<file path="config.mk">
export PLATFORM = ihp-sg13g2
export DESIGN_NAME = pwm_counter_sequencer
export DESIGN_NICKNAME = d
export VERILOG_FILES = /design/src/rtl/pwm_counter_sequencer.sv
export SDC_FILE = /design/constraint.sdc
export NUM_CORES = 1
export LEC_CHECK = 0
export BUFFER_PORTS_ARGS = -buffer_cell sg13g2_buf_1
export CAP_MARGIN = 40
export CORE_UTILIZATION = 51
export CTS_BUF_LIST = sg13g2_buf_16
export DETAILED_ROUTE_END_ITERATION = 6
export GPL_TIMING_DRIVEN = 0
export PLACE_DENSITY = 0.78
export RECOVER_POWER = 50
export SKIP_LAST_GASP = 1
export SLEW_MARGIN = 10
export SYNTH_ARGS = -nofsm -noshare
export SYNTH_HDL_FRONTEND = slang
export SYNTH_SLANG_ARGS = --single-unit
</file>
<file path="constraint.sdc">
create_clock -name clock -period 2.1 [get_ports clock]
set_input_delay 0.42 -clock clock [delete_from_list [all_inputs] [get_ports clock]]
set_output_delay 0.42 -clock clock [all_outputs]
set_load 0.01 [all_outputs]
</file>
<file path="src/rtl/pwm_counter_sequencer.sv">
// Sequencer for a bank of PWM timebase counters: staggered start, sync fan-out and
// shadowed start/stop limits that commit only at each counter's reload point.
module pwm_counter_sequencer #(
    parameter int unsigned COUNTER_WIDTH = 16,
    parameter int unsigned N_CHANNELS    = 3,
    parameter int unsigned DELAY_WIDTH   = 16,
    localparam int unsigned CH_W         = (N_CHANNELS > 1) ? $clog2(N_CHANNELS) : 1
) (
    input  logic                                clock,
    input  logic                                reset,
    input  logic                                timebase,
    input  logic                                start_request,
    input  logic                                stop_request,
    input  logic [1:0]                          mode_in,
    input  logic [DELAY_WIDTH-1:0]              stagger_delay,
    input  logic                                sync_in,
    input  logic                                cfg_valid,
    output logic                                cfg_ready,
    input  logic [CH_W-1:0]                     cfg_channel,
    input  logic [COUNTER_WIDTH-1:0]            cfg_start,
    input  logic [COUNTER_WIDTH-1:0]            cfg_stop,
    input  logic [N_CHANNELS-1:0]               reload_in,
    output logic [N_CHANNELS-1:0]               run_out,
    output logic [N_CHANNELS-1:0]               sync_out,
    output logic [1:0]                          mode_out,
    output logic [N_CHANNELS*COUNTER_WIDTH-1:0] counter_start_data,
    output logic [N_CHANNELS*COUNTER_WIDTH-1:0] counter_stop_data,
    output logic [N_CHANNELS-1:0]               pending,
    output logic [1:0]                          state_out
);

    typedef enum logic [1:0] {
        StIdle     = 2'd0,
        StStagger  = 2'd1,
        StRunning  = 2'd2,
        StStopping = 2'd3
    } state_e;

    state_e                                     state_q;
    logic [N_CHANNELS-1:0]                      run_q;
    logic [N_CHANNELS-1:0]                      sync_q;
    logic [1:0]                                 mode_q;
    logic [DELAY_WIDTH-1:0]                     delay_q;
    logic [DELAY_WIDTH-1:0]                     cnt_q;
    logic [CH_W-1:0]                            idx_q;
    logic [N_CHANNELS-1:0]                      pending_q;
    logic [N_CHANNELS-1:0][COUNTER_WIDTH-1:0]   start_act_q;
    logic [N_CHANNELS-1:0][COUNTER_WIDTH-1:0]   stop_act_q;
    logic [N_CHANNELS-1:0][COUNTER_WIDTH-1:0]   start_shd_q;
    logic [N_CHANNELS-1:0][COUNTER_WIDTH-1:0]   stop_shd_q;

    logic                  ch_valid;
    logic                  wr;
    logic [N_CHANNELS-1:0] commit;
    logic [CH_W-1:0]       idx_next;
    logic                  stag_fire;

    assign idx_next  = idx_q + 1'b1;
    // A zero delay releases one channel per clock, independent of the timebase.
    assign stag_fire = (delay_q == '0) || (timebase && (cnt_q >= delay_q - 1'b1));

    always_comb begin
        ch_valid  = 32'(cfg_channel) < N_CHANNELS;
        cfg_ready = 1'b1;
        commit    = '0;
        case (state_q)
            StIdle:    cfg_ready = 1'b1;
            StStagger,
            StRunning: cfg_ready = ch_valid ? ~pending_q[cfg_channel] : 1'b1;
            default:   cfg_ready = 1'b0;
        endcase
        wr = cfg_valid && cfg_ready && ch_valid;
        for (int c = 0; c < int'(N_CHANNELS); c++) begin
            if (state_q == StStopping) begin
                commit[c] = pending_q[c];
            end else if (state_q == StStagger || state_q == StRunning) begin
                // Channels still waiting for their stagger slot have no carrier to tear.
                commit[c] = pending_q[c] &&
                            ((reload_in[c] && timebase) || (state_q == StStagger && !run_q[c]));
            end
        end
    end

    always_ff @(posedge clock or negedge reset) begin
        if (!reset) begin
            state_q     <= StIdle;
            run_q       <= '0;
            sync_q      <= '0;
            mode_q      <= '0;
            delay_q     <= '0;
            cnt_q       <= '0;
            idx_q       <= '0;
            pending_q   <= '0;
            start_act_q <= '0;
            stop_act_q  <= '0;
            start_shd_q <= '0;
            stop_shd_q  <= '0;
        end else begin
            sync_q <= '0;
            for (int c = 0; c < int'(N_CHANNELS); c++) begin
                if (commit[c]) begin
                    start_act_q[c] <= start_shd_q[c];
                    stop_act_q[c]  <= stop_shd_q[c];
                    pending_q[c]   <= 1'b0;
                end
            end
            case (state_q)
                StIdle: begin
                    run_q <= '0;
                    if (wr) begin
                        start_act_q[cfg_channel] <= cfg_start;
                        stop_act_q[cfg_channel]  <= cfg_stop;
                    end
                    if (start_request && !stop_request) begin
                        mode_q   <= mode_in;
                        delay_q  <= stagger_delay;
                        cnt_q    <= '0;
                        idx_q    <= '0;
                        run_q[0] <= 1'b1;
                        state_q  <= (N_CHANNELS == 1) ? StRunning : StStagger;
                    end
                end
                StStagger, StRunning: begin
                    if (wr) begin
                        start_shd_q[cfg_channel] <= cfg_start;
                        stop_shd_q[cfg_channel]  <= cfg_stop;
                        pending_q[cfg_channel]   <= 1'b1;
                    end
                    if (stop_request) begin
                        run_q   <= '0;
                        state_q <= StStopping;
                    end else if (state_q == StRunning) begin
                        sync_q <= {N_CHANNELS{sync_in}};
                    end else if (stag_fire) begin
                        cnt_q           <= '0;
                        idx_q           <= idx_next;
                        run_q[idx_next] <= 1'b1;
                        if (32'(idx_next) == N_CHANNELS - 1) begin
                            state_q <= StRunning;
                        end
                    end else if (timebase && cnt_q != '1) begin
                        cnt_q <= cnt_q + 1'b1;
                    end
                end
                default: begin
                    run_q   <= '0;
                    state_q <= StIdle;
                end
            endcase
        end
    end

    assign run_out            = run_q;
    assign sync_out           = sync_q;
    assign mode_out           = mode_q;
    assign counter_start_data = start_act_q;
    assign counter_stop_data  = stop_act_q;
    assign pending            = pending_q;
    assign state_out          = state_q;

endmodule

</file>
==> results of run 1 <==
-- metrics by stage --
| step | total power [mW] | instances | worst slack [ns] | setup TNS (ns) |
|---|---|---|---|---|
| floorplan | 11.8 | 1051 | 0.127 | 0 |
| global placement | 13.1 | 1188 | -4.12 | -961.49 |
| detailed placement | 13.2 | 1284 | -0.677 | -23.28 |
| CTS | 17.8 | 1334 | -0.140 | -2.28 |
| global route | 18.5 | 1343 | -0.265 | -5.99 |
| finish | 17.8 | 1343 | -0.108 | -1.59 |
-- cell families after synthesis --
group / after synthesis
XOR/XNOR: 1
flip-flops: 237
multiplexers: 119
buffers and inverters: 148
AO/OA/AOI/OAI: 188
AND/OR/NAND/NOR: 358
-- worst min-delay path, stage by stage (launching register included) --
cell	delay (ns)
dfrbpq_1	0.17
nand2_1	0.03
nand2_1	0.04
-- path summary, 6_finish.rpt --
| check | slack (ns) | cells after the start | start | to |
|---|---|---|---|---|
| min in group asynchronous | 0.74 | 3 | reset | counter_stop_data[36] |
| hold / removal | 0.28 | 2 | counter_start_data[42] | counter_start_data[42] |
| max in group asynchronous | 0.63 | 6 | reset | start_shd_q[34] |
| setup / recovery | -0.11 | 15 | delay_q[0] | cnt_q[2] |
| hold reg to reg | 0.28 | 2 | counter_start_data[42] | counter_start_data[42] |
| setup reg to reg | -0.11 | 15 | delay_q[0] | cnt_q[2] |
-- synthesized netlist by cell type (all sizes together) (8+ instances only) --
cell / n
o21ai: 40
dfrbpq: 237
a221oi: 10
nor2: 22
inv: 24
a21oi: 25
nor2b: 19
a22oi: 106
nor3: 16
or3: 8
buf: 124
nand3: 15
nand2: 219
nand2b: 17
mux2: 119
-- sequential cells by signal, summed over array words and instances, names as in the netlist --
name / cells
counter_start_data: 48
counter_stop_data: 48
start_shd_q: 48
stop_shd_q: 48
cnt_q: 16
delay_q: 16
pending: 3
run_out: 3
idx_q: 2
mode_out: 2
state_out: 2
sync_out: 1
-- layout make-up --
class	instances	area, um2
Clock buffer	41	1860
Multi-Input combinational cell	666	7170
Sequential cell	237	11600
Inverter	24	132
Timing Repair Buffer	252	2040
Buffer	122	1020
Clock inverter	1	10.9
Fill cell	1792	14200
-- per-layer routing --
metal	up-vias	global-route usage [%]	routed length [um]
Metal1	4396	-	-
Metal4	5	0.337	1480
Metal2	4165	26.1	22500
Metal3	238	16.1	19000
Metal5	-	0	77
-- power by group through the flow --
stage               combinational, mW  sequential [mW]  clock [mW]
global placement                 3.56             9.51           0
CTS                              4.12             9.42        4.23
global route                     4.55             9.55        4.40
detailed placement               3.81             9.44           0
finish                           4.16             9.42        4.23
floorplan                        2.33             9.45           0
-- timing repair --
item	in CTS	in global routing
setup buffers	10	10
resized for setup	31	12
hold endpoints to repair	0	0
pin swaps	22	17
hold buffers	0	0
endpoints found under the setup margin	55	95
==> summary.md, run 1 <==
| Metric | Value |
|---|---|
| Number of I/O pins | `about 170` |
| Final Cycle Share | `105%` |
| Failing checks | `negative setup slack` |
| Via density | `around 6.6` |
| Via count of the first global-routing pass | `between 8k and 9k` |
| Number of remaining DRC errors | `0` |
| Simple-gate share of the synthesized area | `14.9%` |
| Mean post-synth cell area | `~19 um2` |
| Area contributors post-synth | `dfrbpq_1 (58%), mux2_1 (11%), nand2_1 (8.0%)` |
| Psw | `slightly above 4 mW` |
| Port bufs | `about 140` |
| Largest family of logic cells by synthesized area | `simple AND/OR/NAND/NOR gates` |
| Data required time at the worst endpoint | `around 2.2 ns` |
| Startpoint Class | `register` |
| Max-slew violations | `0` |
| Netlist cell types | `32` |
| Outcome | `finished with violations` |
| Vias | `8804` |
| Largest stage delay, worst path | `roughly 0.24 ns` |
| CTS tree | `built` |
| Clk sinks | `approximately 240` |
| Syn_nets | `around 1.1k` |
| RSZ-0062 raised after global routing | `true` |
| # diodes | `0` |
| Clock power frac | `a little under a quarter` |
| Final net count | `about 1.4k` |
| Pwr/cell area | `~750 nW/um2` |
| Endpoint type of the worst setup path | `register` |
| Most used cell, CP | `buf_16` |
| Mux contribution to synthesized area | `between 10% and 20%` |
| Post-layout util | `a little over three fifths` |
| Die W | `about 230 um` |
| 1st-iter DRT viols | `around 570` |
| Share of post-route cells with drive strength above 1 | `a little over 6%` |
| Leak pwr | `1070 nW` |
| H-tree levels | `3` |
| Worst-path fanout max | `8` |
| Delay-heaviest family, CP | `simple AND/OR/NAND/NOR gates` |
| Tap cells | `0` |
| Largest net degree at the start of global routing | `9` |
| Setup Skew | `~0.0075 ns` |
| Primary FF master, synth | `dfrbpq_1` |
| Critical-path top delay cell | `or4_1` |
| Min setup slack post-route | `-0.108 ns` |
| Commonest non-fill, non-tap cell in the layout | `buf_1` |
| Worst path arrival time | `around 2.3 ns` |
| Tot GR Track Use | `10.4%` |
| Post-DP Area | `about 22000 um2` |
| Site Rows | `51` |
| Final setup fails | `22` |
| Worst Hold Class | `register to register` |
| Post-DP HPWL | `32900 um` |
| Combinational Power Share | `between 20% and 30%` |
| Max-Cap Viols | `0` |
| Setup CP Type | `register to register` |
| Final min period | `about 2.2 ns` |
| Sequential share of power | `between 50% and 60%` |
| Clk Latency, worst-skew pair | `between 0.2 and 0.3 ns` |
| CTS max path bufs | `3` |
| Mapped Cells | `approximately 1.1k` |
| Final instance area | `roughly 24000 um2` |
| Synthesized cell area | `roughly 20000 um2` |
| Buf/Inv on CP | `6` |
| Std-Cell Core Area | `about 38000 um2` |
| Gp weighted congestion | `about 0.55` |
| Clock transition at path regs | `approximately 0.020 ns` |
| Worst Tran Pin Value | `roughly 0.29 ns` |
| Xor/xnor share of the synthesized area | `0.0729%` |
| Initial core utilization | `52.4%` |
| Die H | `between 200 and 250 um` |
| Antenna violations before repair | `0` |
| Area growth, synth to finish | `19.7%` |
| Total wire length | `~43000 um` |
| Compound-gate portion of the synthesized area | `about a tenth` |
| Pins over their fanout limit | `0` |
| Detail Route Antenna Nets | `0` |
| Hold WS | `between 0.2 and 0.3 ns` |
| Fmax | `0.453 GHz` |
| Ys Warns | `1` |
| WL per Instance | `approximately 32 um` |
| First-pass iteration count of the detailed router | `4` |
| First-pass GRT wire length | `65700 um` |
| Synthesis-stage register bit count | `237` |
| Num CTS Buffers | `39` |
| Area fraction of the dominant cell type after synthesis | `58.3%` |
| Internal power | `around 14 mW` |
| Switch share | `about a quarter` |
| Die area | `approximately 54000 um2` |
| Final hold vios | `0` |
| Most frequent cells in the layout | `buf_1 (347), dfrbpq_1 (235), nand2_1 (219)` |
| Cell Chain, Critical Path | `buf_8 > buf_2 > or4_1 > nor2_2 > xnor2_1 > a221oi_1 > nand2b_1 > or4_1 > a221oi_1 > buf_4 > buf_16 > and2_2 > buf_16 > buf_16 > o21ai_1` |
| Relative slew slack | `88.5%` |
| Post-synth top area cell | `dfrbpq_1` |
| Root Driver | `buf_16` |
| Worst VDD drop | `roughly 27 mV` |
| Overflow after GRT | `0` |
| Fraction of the yosys area taken by sequential cells | `between 50% and 60%` |
No activity file was read; power rests on OpenSTA's default activity.
==> inputs of run 2 (changes only) <==
- REMOVE_ABC_BUFFERS: not set -> 1
==> summary.md, run 2 (synthesized netlist as in run 1, its figures left out) <==
| Metric | Value |
|---|---|
| Die W | `233 um` |
| Relative slew slack | `roughly 86%` |
| 1st-iter DRT viols | `~850` |
| Vias | `roughly 8.8k` |
| First-pass iteration count of the detailed router | `4` |
| Worst Tran Pin Value | `0.340 ns` |
| Clock power frac | `24.1%` |
| Pre-CTS setup slack | `-0.729 ns` |
| Sequential share of power | `a little over half` |
| Port bufs | `171` |
| Worst Hold Class | `register to register` |
| Final Cycle Share | `101%` |
| Worst VDD drop | `roughly 12 mV` |
| Post-layout util | `between 60% and 70%` |
| Final setup fails | `11` |
| Site Rows | `between 50 and 60` |
| Die area | `roughly 54000 um2` |
| DR WL Metal4 | `1860 um` |
| Num CTS Buffers | `39` |
| Worst path arrival time | `2.24 ns` |
| First-pass GRT wire length | `approximately 68000 um` |
| Clk sinks | `237` |
| Outcome | `finished with violations` |
| Data required time at the worst endpoint | `around 2.2 ns` |
| Psw | `around 4.2 mW` |
| Post-DP HPWL | `~33000 um` |
| Commonest non-fill, non-tap cell in the layout | `buf_1` |
| Via count of the first global-routing pass | `8746` |
| Tot GR Track Use | `a little over a tenth` |
| Leak pwr | `approximately 1100 nW` |
| Antenna violations before repair | `0` |
| CTS tree | `built` |
| Share of post-route cells with drive strength above 1 | `between 6 and 7%` |
| Final net count | `1349` |
| Overflow after GRT | `0` |
| Pins over their fanout limit | `0` |
| Setup CP Type | `register to register` |
| Switch share | `a little under a quarter` |
| Max-slew violations | `0` |
| Min setup slack post-route | `-0.0212 ns` |
| Die H | `roughly 230 um` |
| Startpoint Class | `register` |
| Max-Cap Viols | `0` |
| Std-Cell Core Area | `38000 um2` |
| Number of I/O pins | `172` |
| Gp weighted congestion | `between 0.5 and 0.6` |
| Endpoint type of the worst setup path | `register` |
| Final min period | `between 2 and 2.5 ns` |
| Final hold vios | `0` |
| Initial core utilization | `52.4%` |
| Setup Skew | `0.00618 ns` |
| RSZ-0062 raised after global routing | `true` |
| Metal3 routed WL | `between 20000 and 25000 um` |
| Clk Latency, worst-skew pair | `0.26 ns` |
| Pwr/cell area | `754 nW/um2` |
| Number of remaining DRC errors | `0` |
| WL per Instance | `around 35 um` |
| Fmax | `0.471 GHz` |
| Internal power | `around 13 mW` |
| Tap cells | `0` |
| Detail Route Antenna Nets | `0` |
| CTS max path bufs | `3` |
| H-tree levels | `3` |
| Area growth, synth to finish | `16.7%` |
| Combinational Power Share | `21.3%` |
| Clock transition at path regs | `about 0.020 ns` |
| Root Driver | `buf_16` |
| Most frequent cells in the layout | `buf_1 (296), dfrbpq_1 (233), nand2_1 (219)` |
| Total wire length | `~46000 um` |
| Worst-path fanout max | `8` |
| Largest net degree at the start of global routing | `9` |
| Metal2 wire length | `between 20000 and 25000 um` |
| Via density | `6.83` |
| Failing checks | `negative setup slack` |
| # diodes | `0` |
[run 2: power groups by stage]
stage	logic, mW	registers [mW]	clock network (mW)
global placement	3.25	9.67	0
CTS	3.61	9.56	4.22
finish	3.74	9.57	4.22
floorplan	1.93	9.56	0
detailed placement	3.43	9.60	0
global route	4.10	9.71	4.37
[run 2: path summary, 6_finish.rpt]
check | cells past startpoint | endpoint | slack [ns] | start
worst max register to register | 15 | cnt_q[7] | -0.02 | delay_q[3]
worst min-delay path | 2 | counter_start_data[38] | 0.28 | counter_start_data[38]
worst min register to register | 2 | counter_start_data[38] | 0.28 | counter_start_data[38]
worst max-delay path | 15 | cnt_q[7] | -0.02 | delay_q[3]
min in group asynchronous | 2 | state_out[0] | 0.58 | reset
max in group asynchronous | 5 | stop_shd_q[26] | 0.53 | reset
[run 2: area by class of cell]
cell class	instances	area, um2
Fill cell	1811	14800
Sequential cell	237	11600
Multi-Input combinational cell	666	7200
Timing Repair Buffer	319	2430
Clock buffer	41	1860
Inverter	24	131
Clock inverter	1	10.9
[run 2: metrics by stage]
step           instances  area (um2)  hold slack (ns)  power, mW  setup TNS, ns
2_1_floorplan        927       18900            0.282       11.5         -91.26
3_3_place_gp        1098       20100            0.275       12.9       -1366.16
6_report            1288       23200            0.281       17.5         -0.110
3_5_place_dp        1225       21000            0.276       13.0         -28.00
5_1_grt             1288       23200            0.295       18.2          -3.72
4_1_cts             1277       23000            0.283       17.4         -0.780
[run 2: repair_timing]
item,4_1_cts,5_1_grt
setup buffers,12,11
hold buffers,0,0
setup endpoints to repair,24,124
pin swaps,11,12
gates resized for setup,20,24
[run 2: routing by layer]
metal | track usage (%) | vias up | share of wire [%]
Metal1 | - | 4290 | -
Metal2 | 27.9 | 4213 | 52
Metal3 | 16.7 | 293 | 44
Metal4 | 0.177 | 0 | 4.1
Metal5 | 0 | - | 0
[run 2: worst max-delay path: stages (launching register included)]
cell	delay, ns
dfrbpq_2	0.19
nor4_2	0.18
buf_2	0.13
and4_2	0.20
buf_2	0.10
buf_8	0.08
a21o_1	0.12
a21oi_2	0.07
or4_1	0.22
nor3_2	0.09
a221oi_1	0.10
buf_2	0.12
buf_8	0.08
buf_4	0.09
or4_1	0.20
o21ai_1	0.04
==> inputs of run 3 (changes only) <==
- CELL_PAD_IN_SITES_DETAIL_PLACEMENT: not set -> 0
- CELL_PAD_IN_SITES_GLOBAL_PLACEMENT: not set -> 1
- CORE_UTILIZATION: 51 -> 42
- PLACE_DENSITY: 0.78 -> 0.86
- RECOVER_POWER: 50 -> 25
==> summary.md, run 3 (synthesized netlist as in run 1, its figures left out) <==
| Metric | Value |
|---|---|
| Startpoint Class | `register` |
| Tap cells | `0` |
| Final hold vios | `0` |
| Setup Skew | `0.00361 ns` |
| Vias | `~8.6k` |
| Worst path arrival time | `between 2 and 2.5 ns` |
| Min setup slack post-route | `-0.0977 ns` |
| Metal2 wire length | `~24000 um` |
| Clk sinks | `around 240` |
| Final min period | `about 2.2 ns` |
| CTS max path bufs | `3` |
| Leak pwr | `1630 nW` |
| Metal4 Track Usage GR | `less than 1%` |
| Reg2reg start | `delay_q[2]` |
| 1st-iter DRT viols | `500` |
| Worst VDD drop | `about 13 mV` |
| Clk Latency, worst-skew pair | `0.25 ns` |
| Worst Tran Pin Value | `0.371 ns` |
| Clock transition at path regs | `around 0.02 ns` |
| Final Cycle Share | `105%` |
| Die H | `roughly 250 um` |
| Hold Path Sink | `counter_stop_data[39]` |
| Setup CP Type | `register to register` |
| Antenna violations before repair | `0` |
| GRT Metal3 Usage | `~15%` |
| Post-DP HPWL | `approximately 34000 um` |
| First-pass GRT wire length | `68000 um` |
| Final cell count without fillers | `roughly 1.3k` |
| Max-Cap Viols | `0` |
| Final instance area | `between 20000 and 25000 um2` |
| Die area | `roughly 64000 um2` |
| H-tree levels | `3` |
| Reg2reg setup slack | `-0.1 ns` |
| RSZ-0062 raised after global routing | `true` |
| Hold path cells | `2` |
| Via density | `between 6 and 7` |
| # diodes | `0` |
| Worst R2R End | `idx_q[0]` |
| Commonest non-fill, non-tap cell in the layout | `buf_1` |
| Initial core utilization | `42.5%` |
| Number of I/O pins | `~170` |
| Fmax | `between 0.4 and 0.5 GHz` |
| Max-slew violations | `0` |
| Detail Route Antenna Nets | `0` |
| Hold path start | `counter_stop_data[39]` |
| GRT Max-Usage Layer | `Metal2` |
| Tot GR Track Use | `9.20%` |
| Data required time at the worst endpoint | `~2.2 ns` |
| Failing checks | `negative setup slack` |
| Endpoint type of the worst setup path | `register` |
| Worst-path fanout max | `6` |
| Metal2 Use GR | `22.7%` |
| Gp weighted congestion | `between 0.5 and 0.6` |
| Num CTS Buffers | `39` |
| Total wire length | `about 45000 um` |
| First-pass iteration count of the detailed router | `6` |
| FF-to-FF path depth | `14` |
| Design Power | `17.6 mW` |
| Root Driver | `buf_16` |
| Die W | `around 250 um` |
| TNS Setup | `-1.28 ns` |
| Port bufs | `171` |
| Final setup fails | `22` |
| WL per Instance | `approximately 35 um` |
| Metal3 routed WL | `20500 um` |
| Placed cells | `about 1.2k` |
| Std-Cell Core Area | `approximately 47000 um2` |
| Number of remaining DRC errors | `0` |
| Outcome | `finished with violations` |
| Overflow after GRT | `0` |
| Hold WS | `approximately 0.28 ns` |
| Most frequent cells in the layout | `buf_1 (297), dfrbpq_1 (233), nand2_1 (219)` |
| Share of post-route cells with drive strength above 1 | `~7.6%` |
| Final net count | `roughly 1.4k` |
| Pwr/cell area | `around 750 nW/um2` |
| Site Rows | `57` |
| DR WL Metal4 | `around 1300 um` |
| Area growth, synth to finish | `17.7%` |
| Post-DP Area | `around 21000 um2` |
| CTS tree | `built` |
| Relative slew slack | `between 80 and 90%` |
| Largest net degree at the start of global routing | `9` |
| Pins over their fanout limit | `0` |
| Via count of the first global-routing pass | `just under 9k` |
| Worst Hold Class | `register to register` |
==> run 3: changes by cell type in the layout (fill, tap and decap cells not counted), moves of 2 or more <==
cell,change
buf_2,+7
buf_8,+5
nor2_1,-3
nor2_2,+3
inv_2,+2
==> run 3: cell type report <==
type                       instances  area (um2)
clock inverter                     2        12.7
inverter                          24         132
fill                            2567       23400
multi-input combinational        666        7190
clock buffer                      41        1860
sequential                       237       11600
timing repair buffer             332        2610
==> run 3: repair_timing <==
item                       4_1_cts  5_1_grt
setup buffers                   26        7
gates cloned                     0        0
setup endpoints to repair       99      133
resized for setup               49       16
pin swaps                       12       13
hold buffers                     0        0
==> run 3: worst max-delay path by stage <==
| stage | startpoint | to | slack [ns] |
|---|---|---|---|
| floorplan | delay_q[0] | idx_q[0] | -0.66 |
| global placement | reset | counter_stop_data[39] | -4.27 |
| detailed placement | delay_q[0] | idx_q[0] | -0.91 |
| CTS | delay_q[3] | idx_q[0] | -0.14 |
| global route | delay_q[2] | idx_q[0] | -0.27 |
| finish | delay_q[2] | idx_q[0] | -0.1 |
==> run 3: critical path: stages, from the launching register on <==
cell      delay, ns
dfrbpq_2       0.18
nor4_2         0.19
buf_2          0.13
nand4_1        0.18
o21ai_1        0.14
nand4_1        0.11
buf_2          0.12
or2_1          0.11
or4_1          0.18
a221oi_1       0.19
buf_2          0.14
buf_8          0.08
and2_2         0.11
buf_8          0.08
mux2_1         0.15
==> run 3: layer usage <==
metal,up-vias,part of all wire [%]
Metal5,-,0
Metal4,0,2.8
Metal3,178,45
Metal2,4095,52
Metal1,4317,-
==> run 3: report_power, final <==
part,switching (mW),internal [mW],total [mW]
clock network,1.38,2.84,4.23
logic,1.98,1.85,3.83
registers,0.773,8.79,9.56
==> run 3: through the flow <==
stage,util [%],setup slack (ns)
6_report,50.0,-0.0977
5_1_grt,50.0,-0.272
4_1_cts,49.8,-0.138
3_5_place_dp,45.0,-0.908
3_3_place_gp,42.9,-4.27
2_1_floorplan,-,-0.660
